`config.mk`:
```
export PLATFORM = asap7
export DESIGN_NAME = uart_fw_cmd_decoder_flat
export DESIGN_NICKNAME = d
export VERILOG_FILES = /design/src/rtl/uart_fw_pkg.sv /design/src/rtl/uart_fw_cmd_decoder_if.sv /design/src/rtl/uart_fw_byte_shifter.sv /design/src/rtl/uart_fw_cmd_decoder.sv /design/src/flat_wrapper.sv
export SDC_FILE = /design/constraint.sdc
export NUM_CORES = 1
export LEC_CHECK = 0
export ABC_AREA = 1
export BUFFER_PORTS_ARGS = -buffer_cell BUFx2_ASAP7_75t_R
export CAP_MARGIN = 20
export CORE_MARGIN = 1
export CORE_UTILIZATION = 51
export CORNER = TC
export CTS_BUF_LIST = BUFx16f_ASAP7_75t_R
export CTS_CLUSTER_DIAMETER = 8
export CTS_CLUSTER_SIZE = 40
export DETAILED_ROUTE_END_ITERATION = 6
export HOLD_SLACK_MARGIN = 2.0
export PLACE_DENSITY = 0.84
export REMOVE_ABC_BUFFERS = 1
export SETUP_SLACK_MARGIN = 30.0
export SLEW_MARGIN = 20
export SYNTH_ARGS = -nofsm -noshare
export SYNTH_HDL_FRONTEND = slang
export SYNTH_SLANG_ARGS = --single-unit
```
`constraint.sdc`:
```
# times in ps, capacitances in fF
create_clock -name HCLK -period 250 [get_ports HCLK]
set_clock_uncertainty 10 [all_clocks]
set_input_delay 50 -clock HCLK [delete_from_list [all_inputs] [get_ports HCLK]]
set_output_delay 50 -clock HCLK [all_outputs]
set_load 1 [all_outputs]
```
`src/rtl/uart_fw_pkg.sv`:
```
// ----------------------------------------------------------------------------
// uart_fw_pkg
// Shared definitions for the UART flash-programming command path:
//   - host frame opcodes (write / read)
//   - command decoder state encoding
//   - flash-writer register bank offsets
// ----------------------------------------------------------------------------
package uart_fw_pkg;

    // Host frame opcodes
    localparam logic [7:0] OPC_WR = 8'hA3;
    localparam logic [7:0] OPC_RD = 8'hA5;

    // Command decoder states
    typedef enum logic [2:0] {
        ST_IDLE,
        ST_ADDR,
        ST_DATA,
        ST_WRITE,
        ST_READ,
        ST_CAPT,
        ST_RESP
    } state_t;

    // Flash-writer register bank offsets
    localparam logic [31:0] REG_WE  = 32'h0000_0000;
    localparam logic [31:0] REG_SS  = 32'h0000_0004;
    localparam logic [31:0] REG_SCK = 32'h0000_0008;
    localparam logic [31:0] REG_OE  = 32'h0000_000C;
    localparam logic [31:0] REG_SO  = 32'h0000_0010;
    localparam logic [31:0] REG_SI  = 32'h0000_0014;
    localparam logic [31:0] REG_ID  = 32'h0000_0018;

endpackage

```
`src/rtl/uart_fw_cmd_decoder_if.sv`:
```
// ----------------------------------------------------------------------------
// uart_fw_cmd_decoder_if
// Groups the UART byte streams and the register-bank bus seen by the command
// decoder.
//   rx_data/rx_valid       : received byte strobe (no backpressure)
//   tx_data/tx_valid/ready : byte to transmit, valid/ready handshake
//   bus_addr/wdata/we/re   : register write/read request
//   bus_rdata              : read data, valid the cycle after bus_re
// Modports:
//   master : the decoder (consumes rx, drives tx and bus requests)
//   slave  : the surrounding UART + register bank
// ----------------------------------------------------------------------------
interface uart_fw_cmd_decoder_if;

    logic [7:0]  rx_data;
    logic        rx_valid;
    logic [7:0]  tx_data;
    logic        tx_valid;
    logic        tx_ready;
    logic [31:0] bus_addr;
    logic [31:0] bus_wdata;
    logic        bus_we;
    logic        bus_re;
    logic [31:0] bus_rdata;

    modport master (
        input  rx_data, rx_valid, tx_ready, bus_rdata,
        output tx_data, tx_valid, bus_addr, bus_wdata, bus_we, bus_re
    );

    modport slave (
        output rx_data, rx_valid, tx_ready, bus_rdata,
        input  tx_data, tx_valid, bus_addr, bus_wdata, bus_we, bus_re
    );

endinterface

```
`src/rtl/uart_fw_byte_shifter.sv`:
```
// ----------------------------------------------------------------------------
// uart_fw_byte_shifter
// 4-byte LSB-first shift register with a 2-bit byte counter.
// Shifting moves a new byte into the top and drops the bottom byte, so after
// four shifts the first byte sits in word[7:0]; word[7:0] is also the next
// byte to send when used as a transmit serializer.
// Ports:
//   HCLK, HRESETn : clock, asynchronous active-low reset
//   clr           : clear byte counter
//   shift         : shift shift_in into the top byte, advance counter
//   load          : parallel load of load_word, clears counter (wins over shift)
//   shift_in      : byte entering at word[31:24]
//   load_word     : parallel load value
//   word          : current contents
//   cnt           : bytes shifted since last clear/load (wraps after 3)
// ----------------------------------------------------------------------------
module uart_fw_byte_shifter (
    input  logic        HCLK,
    input  logic        HRESETn,
    input  logic        clr,
    input  logic        shift,
    input  logic        load,
    input  logic [7:0]  shift_in,
    input  logic [31:0] load_word,
    output logic [31:0] word,
    output logic [1:0]  cnt
);

    always_ff @(posedge HCLK or negedge HRESETn) begin
        if (!HRESETn) begin
            word <= '0;
            cnt  <= '0;
        end else begin
            if (load)
                word <= load_word;
            else if (shift)
                word <= {shift_in, word[31:8]};

            if (clr || load)
                cnt <= '0;
            else if (shift)
                cnt <= cnt + 2'd1;
        end
    end

endmodule

```
`src/rtl/uart_fw_cmd_decoder.sv`:
```
// ----------------------------------------------------------------------------
// uart_fw_cmd_decoder
// Assembles host frames from UART bytes and issues single-word register
// writes/reads to the flash-writer register bank. Read results are returned
// to the UART transmitter least significant byte first.
//   Write frame: OP_WR a0 a1 a2 a3 d0 d1 d2 d3
//   Read  frame: OP_RD a0 a1 a2 a3  -> response r0 r1 r2 r3
// Ports:
//   HCLK, HRESETn : clock, asynchronous active-low reset
//   host          : rx/tx byte streams and register bus (master modport)
//   frame_err     : one-cycle pulse on a protocol error (bad opcode, byte
//                   dropped while busy, inter-byte timeout)
//   busy          : high whenever a frame is in progress
// Build option:
//   UART_FW_TIMEOUT_EN : abort a partial frame after TIMEOUT_CYCLES idle
//                        cycles between address/data bytes
// ----------------------------------------------------------------------------
module uart_fw_cmd_decoder
    import uart_fw_pkg::*;
#(
    parameter int unsigned TIMEOUT_CYCLES = 20000,
    parameter logic [7:0]  OP_WR          = OPC_WR,
    parameter logic [7:0]  OP_RD          = OPC_RD
) (
    input  logic                  HCLK,
    input  logic                  HRESETn,
    uart_fw_cmd_decoder_if.master host,
    output logic                  frame_err,
    output logic                  busy
);

    state_t      state, state_n;
    logic        op_rd;
    logic [31:0] bus_addr_q, bus_wdata_q;

    logic        rx_shift, tx_shift, tx_load, seq_clr;
    logic        op_ld, addr_ld, wdata_ld;
    logic        tx_valid, bus_we, bus_re;
    logic        timeout;
    logic [31:0] rx_word, tx_word;
    logic [1:0]  rx_cnt, tx_cnt;

    // Only the upper bytes of the rx word and the low byte of the tx word
    // are consumed here.
    logic [7:0]  rx_lsb_unused;
    logic [23:0] tx_msb_unused;
    assign rx_lsb_unused = rx_word[7:0];
    assign tx_msb_unused = tx_word[31:8];

    uart_fw_byte_shifter u_rx_shift (
        .HCLK      (HCLK),
        .HRESETn   (HRESETn),
        .clr       (seq_clr),
        .shift     (rx_shift),
        .load      (1'b0),
        .shift_in  (host.rx_data),
        .load_word ('0),
        .word      (rx_word),
        .cnt       (rx_cnt)
    );

    uart_fw_byte_shifter u_tx_shift (
        .HCLK      (HCLK),
        .HRESETn   (HRESETn),
        .clr       (seq_clr),
        .shift     (tx_shift),
        .load      (tx_load),
        .shift_in  (8'h00),
        .load_word (host.bus_rdata),
        .word      (tx_word),
        .cnt       (tx_cnt)
    );

`ifdef UART_FW_TIMEOUT_EN
    logic        in_frame;
    logic [31:0] gap_cnt;

    assign in_frame = (state == ST_ADDR) || (state == ST_DATA);

    always_ff @(posedge HCLK or negedge HRESETn) begin
        if (!HRESETn)
            gap_cnt <= '0;
        else if (host.rx_valid || !in_frame)
            gap_cnt <= '0;
        else
            gap_cnt <= gap_cnt + 32'd1;
    end

    // A byte arriving on the expiry cycle still counts as in time.
    assign timeout = in_frame && !host.rx_valid && (gap_cnt == TIMEOUT_CYCLES - 1);
`else
    // No gap timer: a partial frame waits indefinitely.
    assign timeout = (TIMEOUT_CYCLES == 0) && 1'b0;
`endif

    always_ff @(posedge HCLK or negedge HRESETn) begin
        if (!HRESETn) begin
            state       <= ST_IDLE;
            op_rd       <= 1'b0;
            bus_addr_q  <= '0;
            bus_wdata_q <= '0;
        end else begin
            state <= state_n;
            if (op_ld)
                op_rd <= (host.rx_data == OP_RD);
            // The final byte is still on rx_data, so merge it directly
            // rather than waiting a cycle for the shifter.
            if (addr_ld)
                bus_addr_q <= {host.rx_data, rx_word[31:8]};
            if (wdata_ld)
                bus_wdata_q <= {host.rx_data, rx_word[31:8]};
        end
    end

    always_comb begin
        state_n   = state;
        frame_err = 1'b0;
        rx_shift  = 1'b0;
        tx_shift  = 1'b0;
        tx_load   = 1'b0;
        op_ld     = 1'b0;
        addr_ld   = 1'b0;
        wdata_ld  = 1'b0;
        tx_valid  = 1'b0;
        bus_we    = 1'b0;
        bus_re    = 1'b0;

        case (state)
            ST_IDLE: begin
                if (host.rx_valid) begin
                    if (host.rx_data == OP_WR || host.rx_data == OP_RD) begin
                        op_ld   = 1'b1;
                        state_n = ST_ADDR;
                    end else begin
                        frame_err = 1'b1;
                    end
                end
            end
            ST_ADDR: begin
                if (timeout) begin
                    frame_err = 1'b1;
                    state_n   = ST_IDLE;
                end else if (host.rx_valid) begin
                    rx_shift = 1'b1;
                    if (rx_cnt == 2'd3) begin
                        addr_ld = 1'b1;
                        state_n = op_rd ? ST_READ : ST_DATA;
                    end
                end
            end
            ST_DATA: begin
                if (timeout) begin
                    frame_err = 1'b1;
                    state_n   = ST_IDLE;
                end else if (host.rx_valid) begin
                    rx_shift = 1'b1;
                    if (rx_cnt == 2'd3) begin
                        wdata_ld = 1'b1;
                        state_n  = ST_WRITE;
                    end
                end
            end
            ST_WRITE: begin
                bus_we    = 1'b1;
                frame_err = host.rx_valid;
                state_n   = ST_IDLE;
            end
            ST_READ: begin
                bus_re    = 1'b1;
                frame_err = host.rx_valid;
                state_n   = ST_CAPT;
            end
            ST_CAPT: begin
                tx_load   = 1'b1;
                frame_err = host.rx_valid;
                state_n   = ST_RESP;
            end
            ST_RESP: begin
                tx_valid  = 1'b1;
                frame_err = host.rx_valid;
                if (host.tx_ready) begin
                    tx_shift = 1'b1;
                    if (tx_cnt == 2'd3)
                        state_n = ST_IDLE;
                end
            end
            default: state_n = ST_IDLE;
        endcase
    end

    // Byte counters restart on every state change.
    assign seq_clr = (state_n != state);

    assign host.tx_data   = tx_word[7:0];
    assign host.tx_valid  = tx_valid;
    assign host.bus_addr  = bus_addr_q;
    assign host.bus_wdata = bus_wdata_q;
    assign host.bus_we    = bus_we;
    assign host.bus_re    = bus_re;
    assign busy           = (state != ST_IDLE);

endmodule
```
`src/flat_wrapper.sv`:
```
// flat-port wrapper written by rule: the top's interface ports become plain ports
module uart_fw_cmd_decoder_flat import uart_fw_pkg::*;
#(
    parameter int unsigned TIMEOUT_CYCLES = 20000,
    parameter logic [7:0]  OP_WR          = OPC_WR,
    parameter logic [7:0]  OP_RD          = OPC_RD
)
  (HCLK, HRESETn, frame_err, busy, host_rx_data, host_rx_valid, host_tx_ready, host_bus_rdata, host_tx_data, host_tx_valid, host_bus_addr, host_bus_wdata, host_bus_we, host_bus_re);
  uart_fw_cmd_decoder_if host_i ();
  input  logic HCLK;
  input  logic HRESETn;
  output logic frame_err;
  output logic busy;
  input wire logic [$bits(host_i.rx_data)-1:0] host_rx_data;
  input wire logic [$bits(host_i.rx_valid)-1:0] host_rx_valid;
  input wire logic [$bits(host_i.tx_ready)-1:0] host_tx_ready;
  input wire logic [$bits(host_i.bus_rdata)-1:0] host_bus_rdata;
  output wire logic [$bits(host_i.tx_data)-1:0] host_tx_data;
  output wire logic [$bits(host_i.tx_valid)-1:0] host_tx_valid;
  output wire logic [$bits(host_i.bus_addr)-1:0] host_bus_addr;
  output wire logic [$bits(host_i.bus_wdata)-1:0] host_bus_wdata;
  output wire logic [$bits(host_i.bus_we)-1:0] host_bus_we;
  output wire logic [$bits(host_i.bus_re)-1:0] host_bus_re;
  assign host_i.rx_data = host_rx_data;
  assign host_i.rx_valid = host_rx_valid;
  assign host_i.tx_ready = host_tx_ready;
  assign host_i.bus_rdata = host_bus_rdata;
  assign host_tx_data = host_i.tx_data;
  assign host_tx_valid = host_i.tx_valid;
  assign host_bus_addr = host_i.bus_addr;
  assign host_bus_wdata = host_i.bus_wdata;
  assign host_bus_we = host_i.bus_we;
  assign host_bus_re = host_i.bus_re;
  uart_fw_cmd_decoder #(.TIMEOUT_CYCLES(TIMEOUT_CYCLES), .OP_WR(OP_WR), .OP_RD(OP_RD)) u_core (.HCLK(HCLK), .HRESETn(HRESETn), .host(host_i), .frame_err(frame_err), .busy(busy));
endmodule
```
# --- Word-level counts from Yosys, hierarchy flattened ---
# Index checks and enable logic that the tools add are counted.
totals:
  regBits: 136
  latchBits: 0
  ram_bits: 0
  romBits: 0
  output_inout_bits: 77
  elab_cells: 64
  memories: 0
classes:
  n_addsub: 2
  mul: 0
  div_mod_pow: 0
  order_cmp: 0
  n_eq_ne: 11
  shifts: 0
  n_mux: 34
  bitwise: 0
  n_reduce_logical: 9
op_table:
  columns: ["operator", "n"]
  rows:
  - ["$mux W32", 2]
  - ["$mux W3", 9]
  - ["$pmux W3 S6", 1]
  - ["$mux W1", 17]
  - ["$eq A8 B8 Y1 const B", 2]
  - ["$eq A3 B3 Y1 const B", 3]
  - ["$mux W2", 4]
  - ["$eq A3 B2 Y1 const B", 2]
  - ["$reduce_bool A2 Y1", 3]
  - ["$add A2 B1 Y2 const B", 2]
  - ["$eq A2 B2 Y1 const B", 2]
  - ["$reduce_or A4 Y1", 1]
  - ["$eq A3 B1 Y1 const B", 1]
  - ["$logic_not A3 Y1", 1]
  - ["$ne A3 B3 Y1", 1]
  - ["$reduce_bool A3 Y1", 1]
  - ["$logic_or A1 B1 Y1", 2]
  - ["$pmux W1 S2", 1]
  - ["$reduce_or A2 Y1", 1]

# --- Depth between registers and ports, before layout ---
# Gate-level depths: netlist of run 1.
logic_depth:
  depth_word: 8
  ltp_mapped: 9
  depth_no_buf: 8

# --- Hierarchy ---
# From an unflattened synthesis of run 1, not the netlist that was laid out.
hier_totals:
  hier_cells: 776
  area_unflattened_um2: 108.534
modules_own_cells:
  columns: ["mod", "instances", "cells_each", "area_per_inst_um2", "seq_area_each_um2"]
  rows:
  - ["uart_fw_byte_shifter", 2, 217, 29.729, 12.889]
  - ["uart_fw_cmd_decoder", 1, 342, 49.076, 25.777]

# --- Worst setup path after synthesis of run 1 ---
# OpenSTA, ideal clock, no wires.
synth_timing:
  path_kind: "register to register"
  start: "register u_core.state[2]"
  end: "register u_core.u_tx_shift.word[10]"
  setup_ps: 20.5
  arrival_time_ps: 246.2
  required_ps: 219.5
  slack_ps: -26.7
  stages_incl_launch_ff: 7
  path_buffers: 1
  path_cell_list: "DFFASRHQNx1 > INVx5 > NAND3x2 > NOR2x2 > NOR2x2 > BUFx6f > AO221x2"
synth_between:
  elab_chain_len: 3
  word_cells_on_any_way: 6
synth_lines:
  columns: ["element", "line_no", "text"]
  rows:
  - ["start: declaration", "uart_fw_cmd_decoder.sv:32", "state_t state, state_n;"]
  - ["start signal: assignment", "uart_fw_cmd_decoder.sv:103", "state <= state_n;"]
  - ["$eq A3 B3 Y1", "uart_fw_cmd_decoder.sv:128", "case (state)"]
  - ["$mux W1", "uart_fw_cmd_decoder.sv:128", null]
  - ["$mux W32 or $reduce_bool A2 Y1 (tied branches)", null, null]
  - ["end signal: assignment", "uart_fw_byte_shifter.sv:35", "word <= load_word;"]
  - ["end signal: assignment", "uart_fw_byte_shifter.sv:37", "word <= {shift_in, word[31:8]};"]
  - ["end: declaration", "uart_fw_byte_shifter.sv:25", "output logic [31:0] word,"]
# Several ways; a longest one is shown, not always the timed one.
# A chain may end at the register's enable or synchronous reset.

# --- Final worst setup path of run 1 ---
layout_timing:
  start: "register u_core.state[1]"
  end: "output frame_err"
layout_between:
  elab_chain_len: 3
  word_cells_on_any_way: 7
layout_lines:
  columns: ["element", "line_no", "text"]
  rows:
  - ["$eq A3 B2 Y1 or $eq A3 B3 Y1 (tied branches)", "uart_fw_cmd_decoder.sv:128", null]
  - ["$reduce_or A4 Y1 (no source line)", null, null]
  - ["$pmux W1 S2 (*)", "uart_fw_cmd_decoder.sv:128", null]
  - ["end: declaration", "flat_wrapper.sv:12", "output logic frame_err;"]
# Mark *: on every way between the ends. The rest lies on a longest branch, timed or not.

==> qor.csv, run 1 <==
metric,value,unit
# diodes,0,
total die area,235,um^2
global-route wire length before repair,3.13,mm
post-synth cell types,34,
GR Overflow Total,0,
startpoint types,flop,
r2r setup slk,-42,ps
"Area growth, synth to finish",45.0,%
area share of fa/ha/maj cells after synthesis,0,%
detailed-placement wirelength estimate,1.23,mm
Synth top cells by count,"INVx1, DFFASRHQNx1, NOR2x1, AO21x1, AND3x1",
clk sink count,128,
post-synthesis cell area,90.5,um^2
"Seq/Total Area, Yosys",53.6,%
Slew @ Worst Pin,99.6,ps
Post-Route Setup TNS,-4105,ps
WL final,2.21,mm
worst IR drop on VDD,6440,uV
Final GP Congestion,0.587,
final layout net count,1020,
max cap viols,0,
Clock Pin Slew Worst Setup and Hold Paths,12,ps
Fin. Hold Viols,0,
Worst Setup Path Type,flop to primary output,
CTS tree,done,
WP data arrival,242,ps
cell taking the most area after synthesis,DFFASRHQNx1,
headroom to the max-slew limit,68.9,%
RSZ-0062 raised after global routing,true,
crit path capture type,primary output,
"Avg Cell Area, Syn",0.148,um^2
"Data required, critical path",190,ps
Compound-Gate Fraction of Synth Area,15.6,%
"count leader, synth",INVx1,
layout cell share with drive strength beyond 1,38.5,%
Slew Limit Fails,0,
Tcrit/Tclk final,121,%
# IOs,121,
DR vias,7028,
Max Clk Rate,3320,MHz
drt first pass iters,4,
Critical Path Fanout Max,4,
die span in x,15.3,um
Mapped Cells,610,
core area,176,um^2
Power Density,14000,nW/um^2
total power,1840,uW
Die Y,15.3,um
GRT Overall Usage,10.8,%
largest family of logic cells by synthesized area,simple AND/OR/NAND/NOR gates,
Post-DP Area,108,um^2
final instance area,131,um^2
worst reg2reg path startpoint,u_core.state[0],
Final ANT Viol Nets,0,
final setup violation count,132,
Critical Path Max Stage Delay,60,ps
htree depth,4,
failing checks,setup timing,
synth warn,1,
status,finished with violations,
P_leak,0.135,uW
"Cell Chain, Critical Path","BUFx6f, NOR2x2, XOR2x2, AO21x1, AND2x2, BUFx3",
fin worst setup slack,-51.6,ps
Synth Flop Type,DFFASRHQNx1,
xor and xnor area share after synthesis,0.709,%
initial cell density of the core,51.5,%
Crit Reg-Reg Endpoint,u_core.u_rx_shift.word[10],
R2R depth,9,
row count,49,
fin crit period,302,ps
Final Util,74.6,%
number of port buffers,120,
Routed WL per cell,2.03,um
Worst Hold Class,primary input to asynchronous set/reset pin,
Skew-Pair Late Insertion Delay,60,ps
number of global-route vias before repair,6536,
DR DRC count,0,
Slowest cell on crit path,DFFASRHQNx1,
detail-routed via count per cell,6.47,
CTS Buf Count,17,
Clock Path Buffers,2,
register bit total from synthesis,128,
Synth top area share,53.6,%
Root Buffer,BUFx16f,
main area contributors after synthesis,"DFFASRHQNx1, NOR2x1, AO21x1",
drt initial violations,162,
ys async rst share,100,%
post-synthesis simple-gate area fraction,17.5,%
largest net degree at the start of global routing,31,
[layout by cell type (no fill, tap or decap), types with 4 or more instances in the layout]
master         n
BUFx12f       11
BUFx2         93
BUFx16f       22
NAND2x1        9
AO221x2       22
INVx1        136
NOR3x1         6
NAND3x2        4
BUFx3        107
INVx5          4
BUFx4f         4
AO21x2        17
OAI21x1        4
DFFASRHQNx1  128
NOR2x2        25
AO32x1         8
TIEHIx1      128
AND3x1        26
AO21x1        76
NOR2x1        77
AND2x2         5
AOI21x1        4
BUFx6f        35
INVx2          4
[layer usage]
metal  routed length (um)  GRT usage [%]  part of all wire, %  vias to the layer above
M5                    117           3.97                  5.3                        0
M3                   1160           22.8                   52                      649
M2                    639           22.7                   29                     3748
M7                      0              0                    0                        -
M1                      -              -                    -                     2497
M4                    295           3.27                   13                      134
M6                      0              0                    0                        0
[worst max path at each step]
stage                              from                        to  slack, ps
2_1_floorplan           u_core.state[0]           u_core.state[2]       -222
3_3_place_gp            host_rx_data[7]                 frame_err         -9
3_5_place_dp   u_core.u_rx_shift.cnt[1]  u_core.host.bus_addr[21]        -12
4_1_cts                 u_core.state[0]                 frame_err        -50
5_1_grt                 u_core.state[0]                 frame_err        -59
6_report                u_core.state[1]                 frame_err        -52
[area by class of cell]
type,count,area [um^2]
flip-flops and latches,128,48.5
fillers,697,44.6
multi-input cells,300,32.3
repair buffers,258,27.3
inverters,143,6.53
tie cells,128,5.60
clock buffers,17,5.45
well taps,98,2.86
clock inverters,15,2.61
[critical path, delay by kind of cell (launching register included)]
family	cells	cell delay [ps]
flops	1	60
buf+inv	2	42
xor+xnor	1	28
simple gates	2	31
compound gates	1	22
[cells by family (layout without fill, tap and decap cells)]
family                 after synthesis  count (layout)
buffers and inverters              183             433
AND/OR/NAND/NOR                    161             162
AO/OA/AOI/OAI                      133             134
flip-flops                         128             128
XOR/XNOR                             4               4
other                                1             128
[state kept, by name (all words and copies together) (netlist names)]
signal,flops
u_core.host.bus_wdata,32
u_core.op_rd,1
u_core.u_tx_shift.cnt,2
u_core.state,3
u_core.u_rx_shift.word,24
u_core.u_rx_shift.cnt,2
u_core.u_tx_shift.word,32
u_core.host.bus_addr,32
[where the power goes]
part           switching, uW  internal, uW
logic                    209           198
registers               65.8           532
clock network            330           501
total                    605          1230
[per-stage QoR]
step / hold WS [ps] / instances / setup slack [ps]
final: 4.79 / 1087 / -51.6
after global routing: 3.15 / 1087 / -59.5
after CTS: 2.59 / 1052 / -49.5
after detailed placement: 54.2 / 959 / -11.6
after global placement: 54.4 / 959 / -9.23
after floorplan: 18.8 / 697 / -222
[what timing repair did]
item,4_1_cts,5_1_grt
resized for setup,68,63
pin swaps,9,8
hold buffers,1,2
endpoints found under the setup margin,150,172
cloned,21,4
setup buffers,39,29
endpoints found under the hold margin,24,2
Power figures use the tool's default switching activity.
==> inputs of run 2 (changes only) <==
- HOLD_SLACK_MARGIN: 2.0 -> 6.0
==> run 2 against run 1 <==
The flow still finishes with violations (setup timing). Worst hold slack improved by 4.0 ps. Power up 0.47%. Clock power about the same. Sequential share of layout area shrank 0.35 points. Sequential cell count unchanged. Setup slack worse by 2.2 ps. Combinational power increased by 2%. First-iteration DRC count decreased by 5.6%.
==> qor.csv, run 2 (synthesis gave the netlist of run 1 again) <==
metric,value,unit,change
Routed WL per cell,2.06,um,+1.1%
number of global-route vias before repair,6590,,+0.83%
P_leak,0.136,uW,+0.94%
fin worst setup slack,-53.8,ps,-2.21 ps
core area,176,um^2,unchanged
Die Y,15.3,um,unchanged
number of port buffers,120,,unchanged
GRT Overall Usage,10.8,%,+0.028 points
DR vias,7092,,+0.91%
Clock Pin Slew Worst Setup and Hold Paths,12,ps,about the same
Worst Setup Path Type,flop to primary output,,
Power Density,13900,nW/um^2,-0.47%
Post-DP Area,108,um^2,unchanged
Slew Limit Fails,0,,unchanged
Final Util,75.3,%,+0.71 points
"Area growth, synth to finish",46.4,%,
startpoint types,flop,,
Max Clk Rate,3290,MHz,-0.73%
WL final,2.27,mm,+2.7%
drt initial violations,153,,-5.6%
CTS tree,done,,
drt first pass iters,4,,unchanged
worst IR drop on VDD,7260,uV,+13%
DR DRC count,0,,unchanged
Worst Setup SP,u_core.state[1],,
Filler cells,689,,-1.1%
failing checks,setup timing,,
Critical Path Max Stage Delay,60,ps,about the same
"most common cell after layout, fill and taps aside",INVx1,,
M4 WL,291,um,-1.4%
headroom to the max-slew limit,69.3,%,+0.44 points
detailed-placement wirelength estimate,1.23,mm,unchanged
# diodes,0,,unchanged
Fin. Hold Viols,0,,unchanged
global-route wire length before repair,3.15,mm,+0.70%
RSZ-0062 raised after global routing,true,,
Slowest cell on crit path,DFFASRHQNx1,,
Clock Path Buffers,2,,unchanged
"commonest cells after routing, fill and taps aside","INVx1, DFFASRHQNx1, TIEHIx1, BUFx3, BUFx2",,
Final GP Congestion,0.587,,unchanged
Final ANT Viol Nets,0,,unchanged
crit path capture type,primary output,,
CTS Buf Count,17,,unchanged
Multi-input gate area,32.3,um^2,unchanged
largest net degree at the start of global routing,31,,unchanged
worst reg2reg path startpoint,u_core.state[0],,
WP data arrival,244,ps,+2 ps
Slew @ Worst Pin,98.2,ps,-1.40 ps
status,finished with violations,,
Skew-Pair Late Insertion Delay,60,ps,about the same
final layout net count,1037,,+1.7%
detail-routed via count per cell,6.42,,-0.64%
fin crit period,304,ps,+2.21 ps
die span in x,15.3,um,unchanged
clk sink count,128,,unchanged
"Data required, critical path",190,ps,about the same
Hold WS,8.81,ps,+4.02 ps
row count,49,,unchanged
Root Buffer,BUFx16f,,
Critical Path Fanout Max,4,,unchanged
# IOs,121,,unchanged
total die area,235,um^2,unchanged
final setup violation count,132,,unchanged
"Cell Chain, Critical Path","BUFx6f, NOR2x2, XOR2x2, AO21x1, AND2x2, BUFx3",,
Tcrit/Tclk final,122,%,+0.88 points
M2 WL,681,um,+6.6%
Hold Path Origin,host_bus_rdata[20],,
Storage cell area,48.5,um^2,unchanged
final instance area,132,um^2,+0.94%
layout cell share with drive strength beyond 1,39.5,%,+0.94 points
max cap viols,0,,unchanged
GR Overflow Total,0,,unchanged
Post-Route Setup TNS,-4480,ps,-376 ps
M3 wire len,1.20,mm,+3.5%
initial cell density of the core,51.5,%,unchanged
Worst Hold Class,primary input to flop,,
htree depth,4,,unchanged
[run 2: cell count changes in the layout (fill, tap and decap cells not counted)]
cell	previous run	this run
BUFx2	93	107
BUFx3	107	110
BUFx4f	4	5
BUFx6f	35	34
INVx1	136	137
INVx2	4	3
[run 2: through the flow]
stage | power, uW | setup slack [ps] | instances
floorplan | 819 | -222 | 697
global placement | 915 | -9.23 | 959
detailed placement | 921 | -11.6 | 959
CTS | 1800 | -49.5 | 1061
global route | 1890 | -60.8 | 1104
finish | 1840 | -53.8 | 1104
[run 2: final timing paths]
path	endpoint	cells after the start	slack, ps
max	frame_err	6	-54
min	u_core.u_tx_shift.word[20]	2	9
max reg2reg	u_core.u_rx_shift.word[10]	9	-44
min reg2reg	u_core.u_tx_shift.word[28]	2	58
max in group asynchronous	u_core.host.bus_addr[2]	4	121
min in group asynchronous	u_core.host.bus_wdata[5]	3	22
[run 2: timing repair]
action                                  4_1_cts  5_1_grt
hold endpoints to repair                     31        8
resized for setup                            68       64
cloned                                       21        4
endpoints found under the setup margin      150      174
pin swaps                                     9       10
setup buffers                                39       31
hold buffers                                 10        8
[run 2: where the power goes]
| part | switching [uW] | total [uW] | internal [uW] |
|---|---|---|---|
| Clock | 332 | 833 | 501 |
| Combinational | 211 | 413 | 202 |
| Sequential | 66.9 | 599 | 532 |
| Total | 609 | 1840 | 1230 |
[run 2: critical path, delay by kind of cell, from the launching register on]
kind	cells	cell delay, ps
AO/OA/AOI/OAI	1	22
XOR/XNOR	1	28
buffers and inverters	2	43
flip-flops	1	60
AND/OR/NAND/NOR	2	31
[run 2: cell type report]
class	count	area share, %
Sequential cell	128	36.6
Clock buffer	17	4.12
Inverter	143	4.92
Clock inverter	15	1.97
Timing Repair Buffer	275	21.6
Tie cell	128	4.23
Multi-Input combinational cell	300	24.4
Tap cell	98	2.16
[run 2: metal layers]
| metal | part of all wire, % | track usage, % | up-vias |
|---|---|---|---|
| M4 | 13 | 3.32 | 113 |
| M6 | 0 | 0 | 0 |
| M7 | 0 | 0 | - |
| M1 | - | - | 2532 |
| M2 | 30 | 22.8 | 3837 |
| M3 | 53 | 23.0 | 610 |
| M5 | 4.3 | 3.74 | 0 |
